## config.mk

```make
export PLATFORM = ihp-sg13g2
export DESIGN_NAME = progmem_port_arbiter_flat
export DESIGN_NICKNAME = d
export VERILOG_FILES = /design/src/rtl/progmem_port_arbiter_if.sv /design/src/rtl/progmem_port_arbiter.sv /design/src/flat_wrapper.sv
export SDC_FILE = /design/constraint.sdc
export NUM_CORES = 1
export LEC_CHECK = 0
export ABC_AREA = 1
export BUFFER_PORTS_ARGS = -buffer_cell sg13g2_buf_4
export CORE_MARGIN = 30
export CORE_UTILIZATION = 33
export CTS_CLUSTER_DIAMETER = 60
export DETAILED_ROUTE_END_ITERATION = 16
export PLACE_DENSITY = 0.84
export SYNTH_ARGS = -nofsm -noshare
export SYNTH_HDL_FRONTEND = slang
export SYNTH_SLANG_ARGS = --single-unit
```

## constraint.sdc

```tcl
create_clock -name CLK -period 1.3 [get_ports CLK]
set_clock_uncertainty 0.05 [all_clocks]
set_input_delay 0.195 -clock CLK [delete_from_list [all_inputs] [get_ports CLK]]
set_output_delay 0.195 -clock CLK [all_outputs]
set_load 0.005 [all_outputs]
```

## src/rtl/progmem_port_arbiter_if.sv

```systemverilog
// Request/response and memory-side signals shared by the program-memory arbiter.
// The arbiter connects through the slave modport; the requesters and the memory use the master modport.
interface progmem_port_arbiter_if #(
  parameter int DW = 32,
  parameter int AW = 32
);
  logic          F_REQ;
  logic [AW-1:0] F_ADDR;
  logic          F_GNT;
  logic          F_VALID;
  logic [DW-1:0] F_DATA;

  logic          D_REQ;
  logic          D_WE;
  logic [AW-1:0] D_ADDR;
  logic [DW-1:0] D_WDATA;
  logic          D_LOCK;
  logic          D_GNT;
  logic          D_VALID;
  logic [DW-1:0] D_RDATA;
  logic          D_ERR;

  logic          MEM_READ;
  logic          MEM_WRITE;
  logic [AW-1:0] MEM_ADDR;
  logic [DW-1:0] MEM_WDATA;
  logic [DW-1:0] MEM_RDATA;

  modport slave (
    input  F_REQ, F_ADDR, D_REQ, D_WE, D_ADDR, D_WDATA, D_LOCK, MEM_RDATA,
    output F_GNT, F_VALID, F_DATA, D_GNT, D_VALID, D_RDATA, D_ERR,
           MEM_READ, MEM_WRITE, MEM_ADDR, MEM_WDATA
  );

  modport master (
    output F_REQ, F_ADDR, D_REQ, D_WE, D_ADDR, D_WDATA, D_LOCK, MEM_RDATA,
    input  F_GNT, F_VALID, F_DATA, D_GNT, D_VALID, D_RDATA, D_ERR,
           MEM_READ, MEM_WRITE, MEM_ADDR, MEM_WDATA
  );
endinterface

```

## src/rtl/progmem_port_arbiter.sv

```systemverilog
// Shares the single-port program memory between instruction fetch and the debug loader,
// with round-robin arbitration, a debug burst lock and NOP substitution for bad fetch addresses.
module progmem_port_arbiter #(
  parameter int            DW       = 32,
  parameter int            AW       = 32,
  parameter int            DEPTH    = 32,
  parameter logic [DW-1:0] NOP_WORD = 32'hF800_0000
) (
  input  logic                  CLK,
  input  logic                  RESET,
  progmem_port_arbiter_if.slave bus
);

  typedef enum logic {ARB, LOCKED} state_t;

  state_t state, state_nxt;
  logic   last_d, last_d_nxt;    // 1: debug won the most recent grant
  logic   locked_now;
  logic   f_gnt, d_gnt;
  logic   f_in, d_in;
  logic   vld_f_p1, vld_d_p1;    // owner tag of the response in flight
  logic   err_p1, rd_p1;

  function automatic logic in_range(input logic [AW-1:0] addr);
    return addr < AW'(DEPTH);
  endfunction

  // Lock release is seen before arbitration so fetch can win the release cycle.
  always_comb begin
    state_nxt  = state;
    last_d_nxt = last_d;
    f_gnt      = 1'b0;
    d_gnt      = 1'b0;
    locked_now = (state == LOCKED) && bus.D_LOCK;
    if (RESET) begin
      if (locked_now) begin
        d_gnt = bus.D_REQ;
      end else if (bus.F_REQ && bus.D_REQ) begin
        f_gnt = last_d;
        d_gnt = !last_d;
      end else begin
        f_gnt = bus.F_REQ;
        d_gnt = bus.D_REQ;
      end
    end
    if (f_gnt) last_d_nxt = 1'b0;
    if (d_gnt) last_d_nxt = 1'b1;
    if (locked_now || (d_gnt && bus.D_LOCK)) state_nxt = LOCKED;
    else                                     state_nxt = ARB;
  end

  always_comb begin
    f_in          = in_range(bus.F_ADDR);
    d_in          = in_range(bus.D_ADDR);
    bus.MEM_READ  = (f_gnt && f_in) || (d_gnt && d_in && !bus.D_WE);
    bus.MEM_WRITE = d_gnt && d_in && bus.D_WE;
    bus.MEM_ADDR  = '0;
    if (d_gnt)      bus.MEM_ADDR = bus.D_ADDR;
    else if (f_gnt) bus.MEM_ADDR = bus.F_ADDR;
    bus.MEM_WDATA = bus.MEM_WRITE ? bus.D_WDATA : '0;
  end

  assign bus.F_GNT = f_gnt;
  assign bus.D_GNT = d_gnt;

  // Stage p0 -> p1: grant cycle to response cycle
  always_ff @(posedge CLK or negedge RESET) begin
    if (!RESET) begin
      state    <= ARB;
      last_d   <= 1'b1;
      vld_f_p1 <= 1'b0;
      vld_d_p1 <= 1'b0;
      err_p1   <= 1'b0;
      rd_p1    <= 1'b0;
    end else begin
      state    <= state_nxt;
      last_d   <= last_d_nxt;
      vld_f_p1 <= f_gnt;
      vld_d_p1 <= d_gnt;
      err_p1   <= f_gnt ? !f_in : (d_gnt ? !d_in : 1'b0);
      rd_p1    <= d_gnt && !bus.D_WE;
    end
  end

  // Stage p1: route registered memory data to the owner only
  assign bus.F_VALID = vld_f_p1;
  assign bus.F_DATA  = vld_f_p1 ? (err_p1 ? NOP_WORD : bus.MEM_RDATA) : '0;
  assign bus.D_VALID = vld_d_p1;
  assign bus.D_ERR   = vld_d_p1 && err_p1;
  assign bus.D_RDATA = (vld_d_p1 && rd_p1 && !err_p1) ? bus.MEM_RDATA : '0;

endmodule

```

## src/flat_wrapper.sv

```systemverilog
// flat-port wrapper written by rule: the top's interface ports become plain ports
module progmem_port_arbiter_flat 
#(
  parameter int            DW       = 32,
  parameter int            AW       = 32,
  parameter int            DEPTH    = 32,
  parameter logic [DW-1:0] NOP_WORD = 32'hF800_0000
)
  (CLK, RESET, bus_F_REQ, bus_F_ADDR, bus_D_REQ, bus_D_WE, bus_D_ADDR, bus_D_WDATA, bus_D_LOCK, bus_MEM_RDATA, bus_F_GNT, bus_F_VALID, bus_F_DATA, bus_D_GNT, bus_D_VALID, bus_D_RDATA, bus_D_ERR, bus_MEM_READ, bus_MEM_WRITE, bus_MEM_ADDR, bus_MEM_WDATA);
  progmem_port_arbiter_if #(.DW(DW), .AW(AW)) bus_i ();
  input  logic CLK;
  input  logic RESET;
  input wire logic [$bits(bus_i.F_REQ)-1:0] bus_F_REQ;
  input wire logic [$bits(bus_i.F_ADDR)-1:0] bus_F_ADDR;
  input wire logic [$bits(bus_i.D_REQ)-1:0] bus_D_REQ;
  input wire logic [$bits(bus_i.D_WE)-1:0] bus_D_WE;
  input wire logic [$bits(bus_i.D_ADDR)-1:0] bus_D_ADDR;
  input wire logic [$bits(bus_i.D_WDATA)-1:0] bus_D_WDATA;
  input wire logic [$bits(bus_i.D_LOCK)-1:0] bus_D_LOCK;
  input wire logic [$bits(bus_i.MEM_RDATA)-1:0] bus_MEM_RDATA;
  output wire logic [$bits(bus_i.F_GNT)-1:0] bus_F_GNT;
  output wire logic [$bits(bus_i.F_VALID)-1:0] bus_F_VALID;
  output wire logic [$bits(bus_i.F_DATA)-1:0] bus_F_DATA;
  output wire logic [$bits(bus_i.D_GNT)-1:0] bus_D_GNT;
  output wire logic [$bits(bus_i.D_VALID)-1:0] bus_D_VALID;
  output wire logic [$bits(bus_i.D_RDATA)-1:0] bus_D_RDATA;
  output wire logic [$bits(bus_i.D_ERR)-1:0] bus_D_ERR;
  output wire logic [$bits(bus_i.MEM_READ)-1:0] bus_MEM_READ;
  output wire logic [$bits(bus_i.MEM_WRITE)-1:0] bus_MEM_WRITE;
  output wire logic [$bits(bus_i.MEM_ADDR)-1:0] bus_MEM_ADDR;
  output wire logic [$bits(bus_i.MEM_WDATA)-1:0] bus_MEM_WDATA;
  assign bus_i.F_REQ = bus_F_REQ;
  assign bus_i.F_ADDR = bus_F_ADDR;
  assign bus_i.D_REQ = bus_D_REQ;
  assign bus_i.D_WE = bus_D_WE;
  assign bus_i.D_ADDR = bus_D_ADDR;
  assign bus_i.D_WDATA = bus_D_WDATA;
  assign bus_i.D_LOCK = bus_D_LOCK;
  assign bus_i.MEM_RDATA = bus_MEM_RDATA;
  assign bus_F_GNT = bus_i.F_GNT;
  assign bus_F_VALID = bus_i.F_VALID;
  assign bus_F_DATA = bus_i.F_DATA;
  assign bus_D_GNT = bus_i.D_GNT;
  assign bus_D_VALID = bus_i.D_VALID;
  assign bus_D_RDATA = bus_i.D_RDATA;
  assign bus_D_ERR = bus_i.D_ERR;
  assign bus_MEM_READ = bus_i.MEM_READ;
  assign bus_MEM_WRITE = bus_i.MEM_WRITE;
  assign bus_MEM_ADDR = bus_i.MEM_ADDR;
  assign bus_MEM_WDATA = bus_i.MEM_WDATA;
  progmem_port_arbiter #(.DW(DW), .AW(AW), .DEPTH(DEPTH), .NOP_WORD(NOP_WORD)) u_core (.CLK(CLK), .RESET(RESET), .bus(bus_i));
endmodule
```

Word-level counts from Yosys, hierarchy flattened

Index checks and enable logic that the tools add are counted.

Magnitude comparators: 2
Muxes and demuxes: 17
Reduce and logical (&&, ||, !) cells: 19

Operator list:

| cell                  | count |
|---|---|
| $mux W32              | 6 |
| $lt A32 B6 Y1 const B | 2 |
| $logic_and A1 B1 Y1   | 11 |
| $mux W1               | 11 |
| $logic_not A1 Y1      | 5 |
| $logic_or A1 B1 Y1    | 2 |
| $reduce_bool A2 Y1    | 1 |

Bits in registers: 6
Bits of input ports: 134
Output and inout bits: 135
Logic and storage cells: 44

Longest topological paths before layout

Gate-level depths: netlist of run 1.

Depth after elaboration: 7
Gate-level depth with buffers: 9
Depth with buffers taken out: 8

Worst setup path after synthesis of run 1

No wires, ideal clock.

Path kind: input -> output
Start point: in bus_F_REQ
End point: out bus_MEM_ADDR[10]
Data arrival time: 0.859 ns
Data required time: 1.055 ns
Slack: 0.196 ns
Cell stages on the path: 9
Buffers on the path: 1
Cells stage by stage: inv_1 > a21oi_2 > nand2b_1 > nand2_2 > inv_4 > nor2_2 > buf_8 > nand2_2 > o21ai_1

Elaborated cells between the ends (all ways): 9
Those cells by class: mux (8); reduce/logical (1)

RTL lines:

| what                | line                       | text |
|---|---|---|
| from (decl)         | flat_wrapper.sv:13         | `input wire logic [$bits(bus_i.F_REQ)-1:0] bus_F_REQ;` |
| $logic_and A1 B1 Y1 | progmem_port_arbiter.sv:38 | `end else if (bus.F_REQ && bus.D_REQ) begin` |
| $mux W1             | progmem_port_arbiter.sv:38 |  |
| $mux W1             | progmem_port_arbiter.sv:36 | `if (locked_now) begin` |
| $mux W1             | progmem_port_arbiter.sv:35 | `if (RESET) begin` |
| net bus_D_GNT       | flat_wrapper.sv:24         | `output wire logic [$bits(bus_i.D_GNT)-1:0] bus_D_GNT;` |
| $mux W32            | progmem_port_arbiter.sv:58 | `if (d_gnt) bus.MEM_ADDR = bus.D_ADDR;` |
| to (decl)           | flat_wrapper.sv:30         | `output wire logic [$bits(bus_i.MEM_ADDR)-1:0] bus_MEM_ADDR;` |

The timed path passes the listed nets, and every way through them passes these cells.

Worst setup path in the final report of run 1

Start point: reg u_core.state
End point: out bus_MEM_ADDR[18]

Word-level cells in the longest chain between the ends: 5
Elaborated cells between the ends (all ways): 7
Those cells by class: mux (6); reduce/logical (1)

RTL lines:

| what                   | line                       | text |
|---|---|---|
| from (decl)            | progmem_port_arbiter.sv:16 | `state_t state, state_nxt;` |
| from (signal assigned) | progmem_port_arbiter.sv:76 | `state <= state_nxt;` |
| $logic_and A1 B1 Y1 *  | progmem_port_arbiter.sv:34 | `locked_now = (state == LOCKED) && bus.D_LOCK;` |
| $mux W1                | progmem_port_arbiter.sv:36 |  |
| $mux W1                | progmem_port_arbiter.sv:35 |  |
| $mux W32               | progmem_port_arbiter.sv:59 | `else if (f_gnt) bus.MEM_ADDR = bus.F_ADDR;` |
| $mux W32 *             | progmem_port_arbiter.sv:58 |  |

Every way passes the cells marked *; elsewhere a longest branch is shown, timed or not.

==> results of run 1 <==
-- report_power, final --
| part | switching (W) | internal (W) |
|---|---|---|
| Clock | 0.0000585 | 0.0000844 |
| Sequential | 0.00000923 | 0.000267 |
| Combinational | 0.000373 | 0.000529 |
-- worst max path at each step --
stage	start	slack, ns	to
after floorplan	bus_F_REQ	0.20	bus_MEM_ADDR[10]
after global placement	bus_D_ADDR[19]	-0.09	bus_MEM_WDATA[29]
after detailed placement	bus_D_ADDR[13]	-0.15	bus_MEM_WDATA[29]
after CTS	u_core.state	-0.06	bus_MEM_ADDR[29]
after global routing	u_core.state	-0.29	bus_MEM_ADDR[18]
final	u_core.state	-0.24	bus_MEM_ADDR[18]
-- per-stage QoR --
step | setup TNS (ns) | cells | hold WS (ns) | cell area, sq um | setup WS [ns]
floorplan | 0 | 325 | 0.201 | 2820 | 0.196
global placement | -1.99 | 639 | 0.253 | 7040 | -0.0853
detailed placement | -3.17 | 639 | 0.266 | 7040 | -0.147
CTS | -1.46 | 647 | 0.127 | 7670 | -0.0559
global route | -15.57 | 653 | 0.121 | 7980 | -0.290
finish | -11.57 | 653 | 0.123 | 7980 | -0.237
-- registers in the layout, indices dropped and copies added, names as in the netlist --
register            count
u_core.err_p1           1
u_core.bus.D_VALID      1
u_core.last_d           1
u_core.bus.F_VALID      1
u_core.rd_p1            1
u_core.state            1
-- per-layer routing --
metal | track usage | routed length [microns] | share of wire | vias to the layer above
Metal5 | 0 | 72 | 0.0027 | -
Metal4 | 0.00154 | 2760 | 0.10 | 10
Metal3 | 0.221 | 12400 | 0.46 | 389
Metal2 | 0.293 | 11600 | 0.43 | 1855
Metal1 | - | - | - | 1608
-- cells by family (layout without fill, tap and decap cells) --
kind of cell	after synthesis	in the layout	share of synthesized area
compound gates	42	42	0.137
simple gates	188	188	0.549
flops	6	6	0.104
buf+inv	89	417	0.210
-- timing repair --
action | 4_1_cts | 5_1_grt
pin swaps | 12 | 9
gates cloned | 0 | 0
setup buffers | 7 | 7
setup endpoints to repair | 74 | 101
resized for setup | 93 | 32
-- area by class of cell --
cell class                      instances  share of cell area
Clock buffer                            3             0.00546
Inverter                               73              0.0514
Multi-Input combinational cell        230               0.271
Sequential cell                         6              0.0371
Timing Repair Buffer                  341               0.635
-- worst register-to-register path: cells and delay by family, from the launching register on --
kind,cells,stage delay (ns)
simple gates,4,0.31
buf+inv,3,0.30
compound gates,2,0.17
flops,1,0.20
-- Yosys cell counts --
library cell  number  share of area
o21ai_1           34           0.11
inv_4              1         0.0039
buf_2              1         0.0032
nand2b_1           3         0.0097
dfrbpq_1           6           0.10
nand2_1           24          0.062
a21oi_1            7          0.023
buf_4              3          0.015
a21oi_2            1         0.0052
nor3_1             1         0.0032
nor2_2             1         0.0039
nand2_2           28           0.11
buf_8              3          0.025
buf_1              9          0.023
inv_1             72           0.14
nand3_1            4          0.013
nor2b_1           34           0.11
nor2_1            93           0.24
==> impl_metrics.csv, run 1 <==
group,metric,value,unit
critical_path,worst_path_largest_cell_delay,0.21,ns
yosys,synth.avg_cell_area,8.67,sq um
critical_path,cp_max_fo,7,
critical_path,cp-start-kind,"flip-flop",
critical_path,r2r_cells,9,
critical_path,cpLargestDelayFamily,"buffers and inverters",
route,firstDrtPassIters,5,
timing,drv_slew,0,
route,drt_iter0_drc,556,
power_and_ir_drop,p_total,0.00132,W
place,io_buffer_count,268,
critical_path,cp_num_cells,8,
clock_tree,clk_latency,0.16,ns
grt,grt_antenna_before_repair,0,
cells_and_area,seq_area,296,sq um
hold_path,worstHoldStart,"bus_D_WE",
die,io_pins,269,
cells_and_area,fillers,139,
cells_and_area,nNetsFinal,789,
power_and_ir_drop,ir_drop,0.00175,V
flow_run,drv_cap,0,
clock_tree,clk_pin_slew_worst_paths,0.04,ns
cells_and_area,antennaDiodeCount,0,
critical_path,path_buf_inv,4,
clock_tree,clk_path_buf_depth,2,
cells_and_area,drive_above_1_share,0.606,
clock_tree,clkSinkCount,6,
critical_path,crit_chain,"a21oi_2 > nand2b_1 > nand2_2 > buf_1 > buf_2 > buf_1 > o21ai_1 > buf_4",
route,routedWlPerCell,41.1,microns
cells_and_area,fin_util,0.954,
hold_path,hold_path_depth,2,
critical_path,end_kind,"output port",
timing,finalCriticalPeriod,1.54,ns
route,via_per_inst,5.91,
timing,period_share,1.18,
die,fp-row-count,24,
route,vias,3862,
route,routed_wirelength,26800,microns
timing,max_freq,651,MHz
power_and_ir_drop,power_leakage,168,nW
clock_tree,holdBufCountCts,0,
hold_path,min_path_type,"in2reg",
critical_path,critPathSlowestCell,"dfrbpq_2",
clock_tree,clock-root-buffer,"buf_4",
cells_and_area,final_cell_mix,"buf_4, nor2_1, inv_1",
grt,gr-usage-all-layers,0.127,
critical_path,r2r_slack,0.15,ns
timing,worst_slew_pin_slew,0.205,ns
die,die_w,152,microns
cells_and_area,final_common_cell,"buf_4",
cells_and_area,multi_input_area,2160,sq um
critical_path,r2r_start,"u_core.state",
grt,grt_pass1_vias,3398,
run_status,failed_checks,"negative setup slack",
clock_tree,cts_buffers,3,
timing,drv_fanout,0,
yosys,ys_seq_elements,6,
yosys,synth_warnings,1,
timing,report.final.setup_viol,68,
yosys,synth_cells,325,
run_status,status,"finished with violations",
die,die_area,23200,sq um
critical_path,worstSetupPathType,"reg2out",
critical_path,regToRegEndpoint,"u_core.err_p1",
grt,grt_max_degree,9,
clock_tree,htreeDepth,1,
die,start_util,0.337,
critical_path,crit_required,1.05,ns
grt,overflow,0,
route,drcViolationCount,0,
critical_path,worst_ep_arrival_time,1.29,ns
place,place_congestion,0.654,
timing,slew_headroom,0.918,
yosys,ys_seq_area_frac,0.104,
die,core,8360,sq um
die,tap_cells,0,
route,drtAntennaViolNets,0,
place,hpwl,18200,microns
critical_path,path_common_cell,"buf_1",
yosys,synth_cell_types,18,
timing,rsz0062_at_grt,"true",
clock_tree,cts_tree,"built",
cells_and_area,syn_to_final_growth,183,%
yosys,synth_area,2820,sq um
timing,fin_ws,-0.237,ns
timing,hold_viol,0,
power_and_ir_drop,powerDensity,166,nW/um^2
yosys,synthesis.nets,459,
die,fp.dieH,152,microns
grt,grt_pass1_wl,31200,microns
hold_path,holdPathEnd,"u_core.rd_p1",
Note: power is estimated with default switching activity, not from simulation.
==> inputs of run 2 (changes only) <==
--- a/config.mk
+++ b/config.mk
@@ -15,3 +15,4 @@
 export SYNTH_ARGS = -nofsm -noshare
 export SYNTH_HDL_FRONTEND = slang
 export SYNTH_SLANG_ARGS = --single-unit
+export TNS_END_PERCENT = 5
==> run 2 against run 1 <==
The flow still finishes with violations (negative setup slack); design area shrank 5.0%; die area stayed put; sequential cell count unchanged; total power decreased by 7.7%; combinational power down 9.9%; clock power is 7% lower; worst setup slack gained 0.051 ns; largest cell class unchanged.
==> impl_metrics.csv, run 2 (synthesis gave the netlist of run 1 again) <==
group,metric,value,unit
clock_tree,clk_pin_slew_worst_paths,0.03,ns
die,fp.dieH,152,microns
grt,grt_max_degree,9,
run_status,failed_checks,"negative setup slack",
cells_and_area,nNetsFinal,782,
timing,drv_slew,0,
route,via_per_inst,5.29,
clock_tree,cts_tree,"built",
power_and_ir_drop,ir_drop,0.00146,V
power_and_ir_drop,seq_power_share,0.225,
timing,worst_slew_pin_slew,0.160,ns
timing,hold_viol,0,
clock_tree,clkSinkCount,6,
grt,busiest_layer,"Metal2",
critical_path,worstSetupPathType,"reg2out",
clock_tree,holdBufCountCts,0,
critical_path,path_common_cell,"nand2_1",
cells_and_area,stdcell_count,646,
route,firstDrtPassIters,4,
route,drt_iter0_drc,292,
route,drt-metal2-wl,10500,microns
timing,report.final.setup_viol,67,
die,die_area,23200,sq um
die,tap_cells,0,
power_and_ir_drop,p_int,0.000842,W
timing,fin_ws,-0.186,ns
timing,tns,-7.86,ns
grt,metal3_usage,0.204,
route,routed_wirelength,23100,microns
power_and_ir_drop,power_leakage,164,nW
critical_path,cp_max_fo,4,
cells_and_area,fin_util,0.906,
grt,grt_pass1_wl,27200,microns
clock_tree,clock-root-buffer,"buf_4",
place,placedCellCount,639,
place,pre_cts_ws,-0.147,ns
die,core,8360,sq um
route,wl_metal3,11200,microns
clock_tree,cts_buffers,3,
place,io_buffer_count,268,
critical_path,worst_ep_arrival_time,1.24,ns
cells_and_area,antennaDiodeCount,0,
critical_path,cp-start-kind,"flip-flop",
timing,rsz0062_at_grt,"true",
grt,overflow,0,
die,die_w,152,microns
critical_path,crit_chain,"a21oi_2 > nand2b_1 > nand2_2 > inv_4 > nor2_2 > buf_2 > buf_1 > nand2_1 > nand2_1 > buf_4",
timing,drv_fanout,0,
cells_and_area,syn_to_final_growth,169,%
hold_path,min_path_type,"in2reg",
route,drtAntennaViolNets,0,
critical_path,crit_required,1.05,ns
grt,use_metal2,0.244,
power_and_ir_drop,p_sw,0.000378,W
timing,slew_headroom,0.936,
die,fp-row-count,24,
die,io_pins,269,
route,metal4WireLength,1420,microns
critical_path,critPathSlowestCell,"dfrbpq_2",
cells_and_area,fillers,256,
place,place_congestion,0.654,
place,hpwl,18200,microns
clock_tree,htreeDepth,1,
route,vias,3418,
power_and_ir_drop,clockPowerShare,0.109,
grt,metal4_usage,0,
grt,gr-usage-all-layers,0.111,
critical_path,cpLargestDelayFamily,"simple AND/OR/NAND/NOR gates",
clock_tree,clk_latency,0.16,ns
power_and_ir_drop,powerDensity,161,nW/um^2
cells_and_area,drive_above_1_share,0.591,
timing,max_freq,673,MHz
route,drcViolationCount,0,
flow_run,drv_cap,0,
critical_path,worst_path_largest_cell_delay,0.19,ns
timing,period_share,1.14,
power_and_ir_drop,switching_share,0.310,
cells_and_area,final_cell_mix,"buf_4, nor2_1, inv_1",
grt,grt_antenna_before_repair,0,
critical_path,end_kind,"output port",
timing,finalCriticalPeriod,1.49,ns
run_status,status,"finished with violations",
grt,grt_pass1_vias,3087,
timing,hold_ws,0.134,ns
clock_tree,clk_path_buf_depth,2,
route,routedWlPerCell,35.8,microns
cells_and_area,final_common_cell,"buf_4",
critical_path,path_buf_inv,4,
die,start_util,0.337,
power_and_ir_drop,power_frac_comb,0.666,
-- run 2: worst paths after layout --
| path | startpoint | endpoint | slack [ns] | depth (start not counted) |
|---|---|---|---|---|
| max in group asynchronous | RESET | u_core.bus.F_VALID | 0.82 | 2 |
| max reg2reg | u_core.state | u_core.err_p1 | 0.18 | 9 |
| max | u_core.state | bus_MEM_READ | -0.19 | 10 |
| min | bus_D_WE | u_core.rd_p1 | 0.13 | 2 |
| min in group asynchronous | RESET | u_core.state | 0.36 | 2 |
| min reg2reg | u_core.state | u_core.state | 0.29 | 2 |
-- run 2: layout make-up --
cell class	count	area (sq um)	share of cell area
sequential	6	296	0.0390
inverter	73	405	0.0534
timing repair buffer	334	4710	0.622
multi-input combinational	230	2120	0.280
clock buffer	3	43.5	0.00575
-- run 2: what timing repair did --
| action | in CTS | in global routing |
|---|---|---|
| pin swaps | 10 | 9 |
| setup endpoints to repair | 74 | 101 |
| setup buffers | 4 | 2 |
| resized for setup | 45 | 44 |
-- run 2: layer usage --
| layer | vias to the layer above | share of wire |
|---|---|---|
| Metal4 | 0 | 0.062 |
| Metal3 | 208 | 0.48 |
| Metal5 | - | 0 |
| Metal2 | 1612 | 0.45 |
| Metal1 | 1598 | - |
-- run 2: per-stage QoR --
step	cell area (sq um)	total power (W)
after global placement	7040	0.000984
after floorplan	2820	0.000476
after detailed placement	7040	0.000999
after global routing	7580	0.00128
after CTS	7300	0.00116
final	7580	0.00122
-- run 2: power by group through the flow --
stage | Clock (W) | Combinational [W] | Sequential [W]
floorplan | 0 | 0.000202 | 0.000274
global placement | 0 | 0.000709 | 0.000275
detailed placement | 0 | 0.000724 | 0.000275
CTS | 0.000124 | 0.000756 | 0.000274
global route | 0.000143 | 0.000857 | 0.000276
finish | 0.000133 | 0.000813 | 0.000275
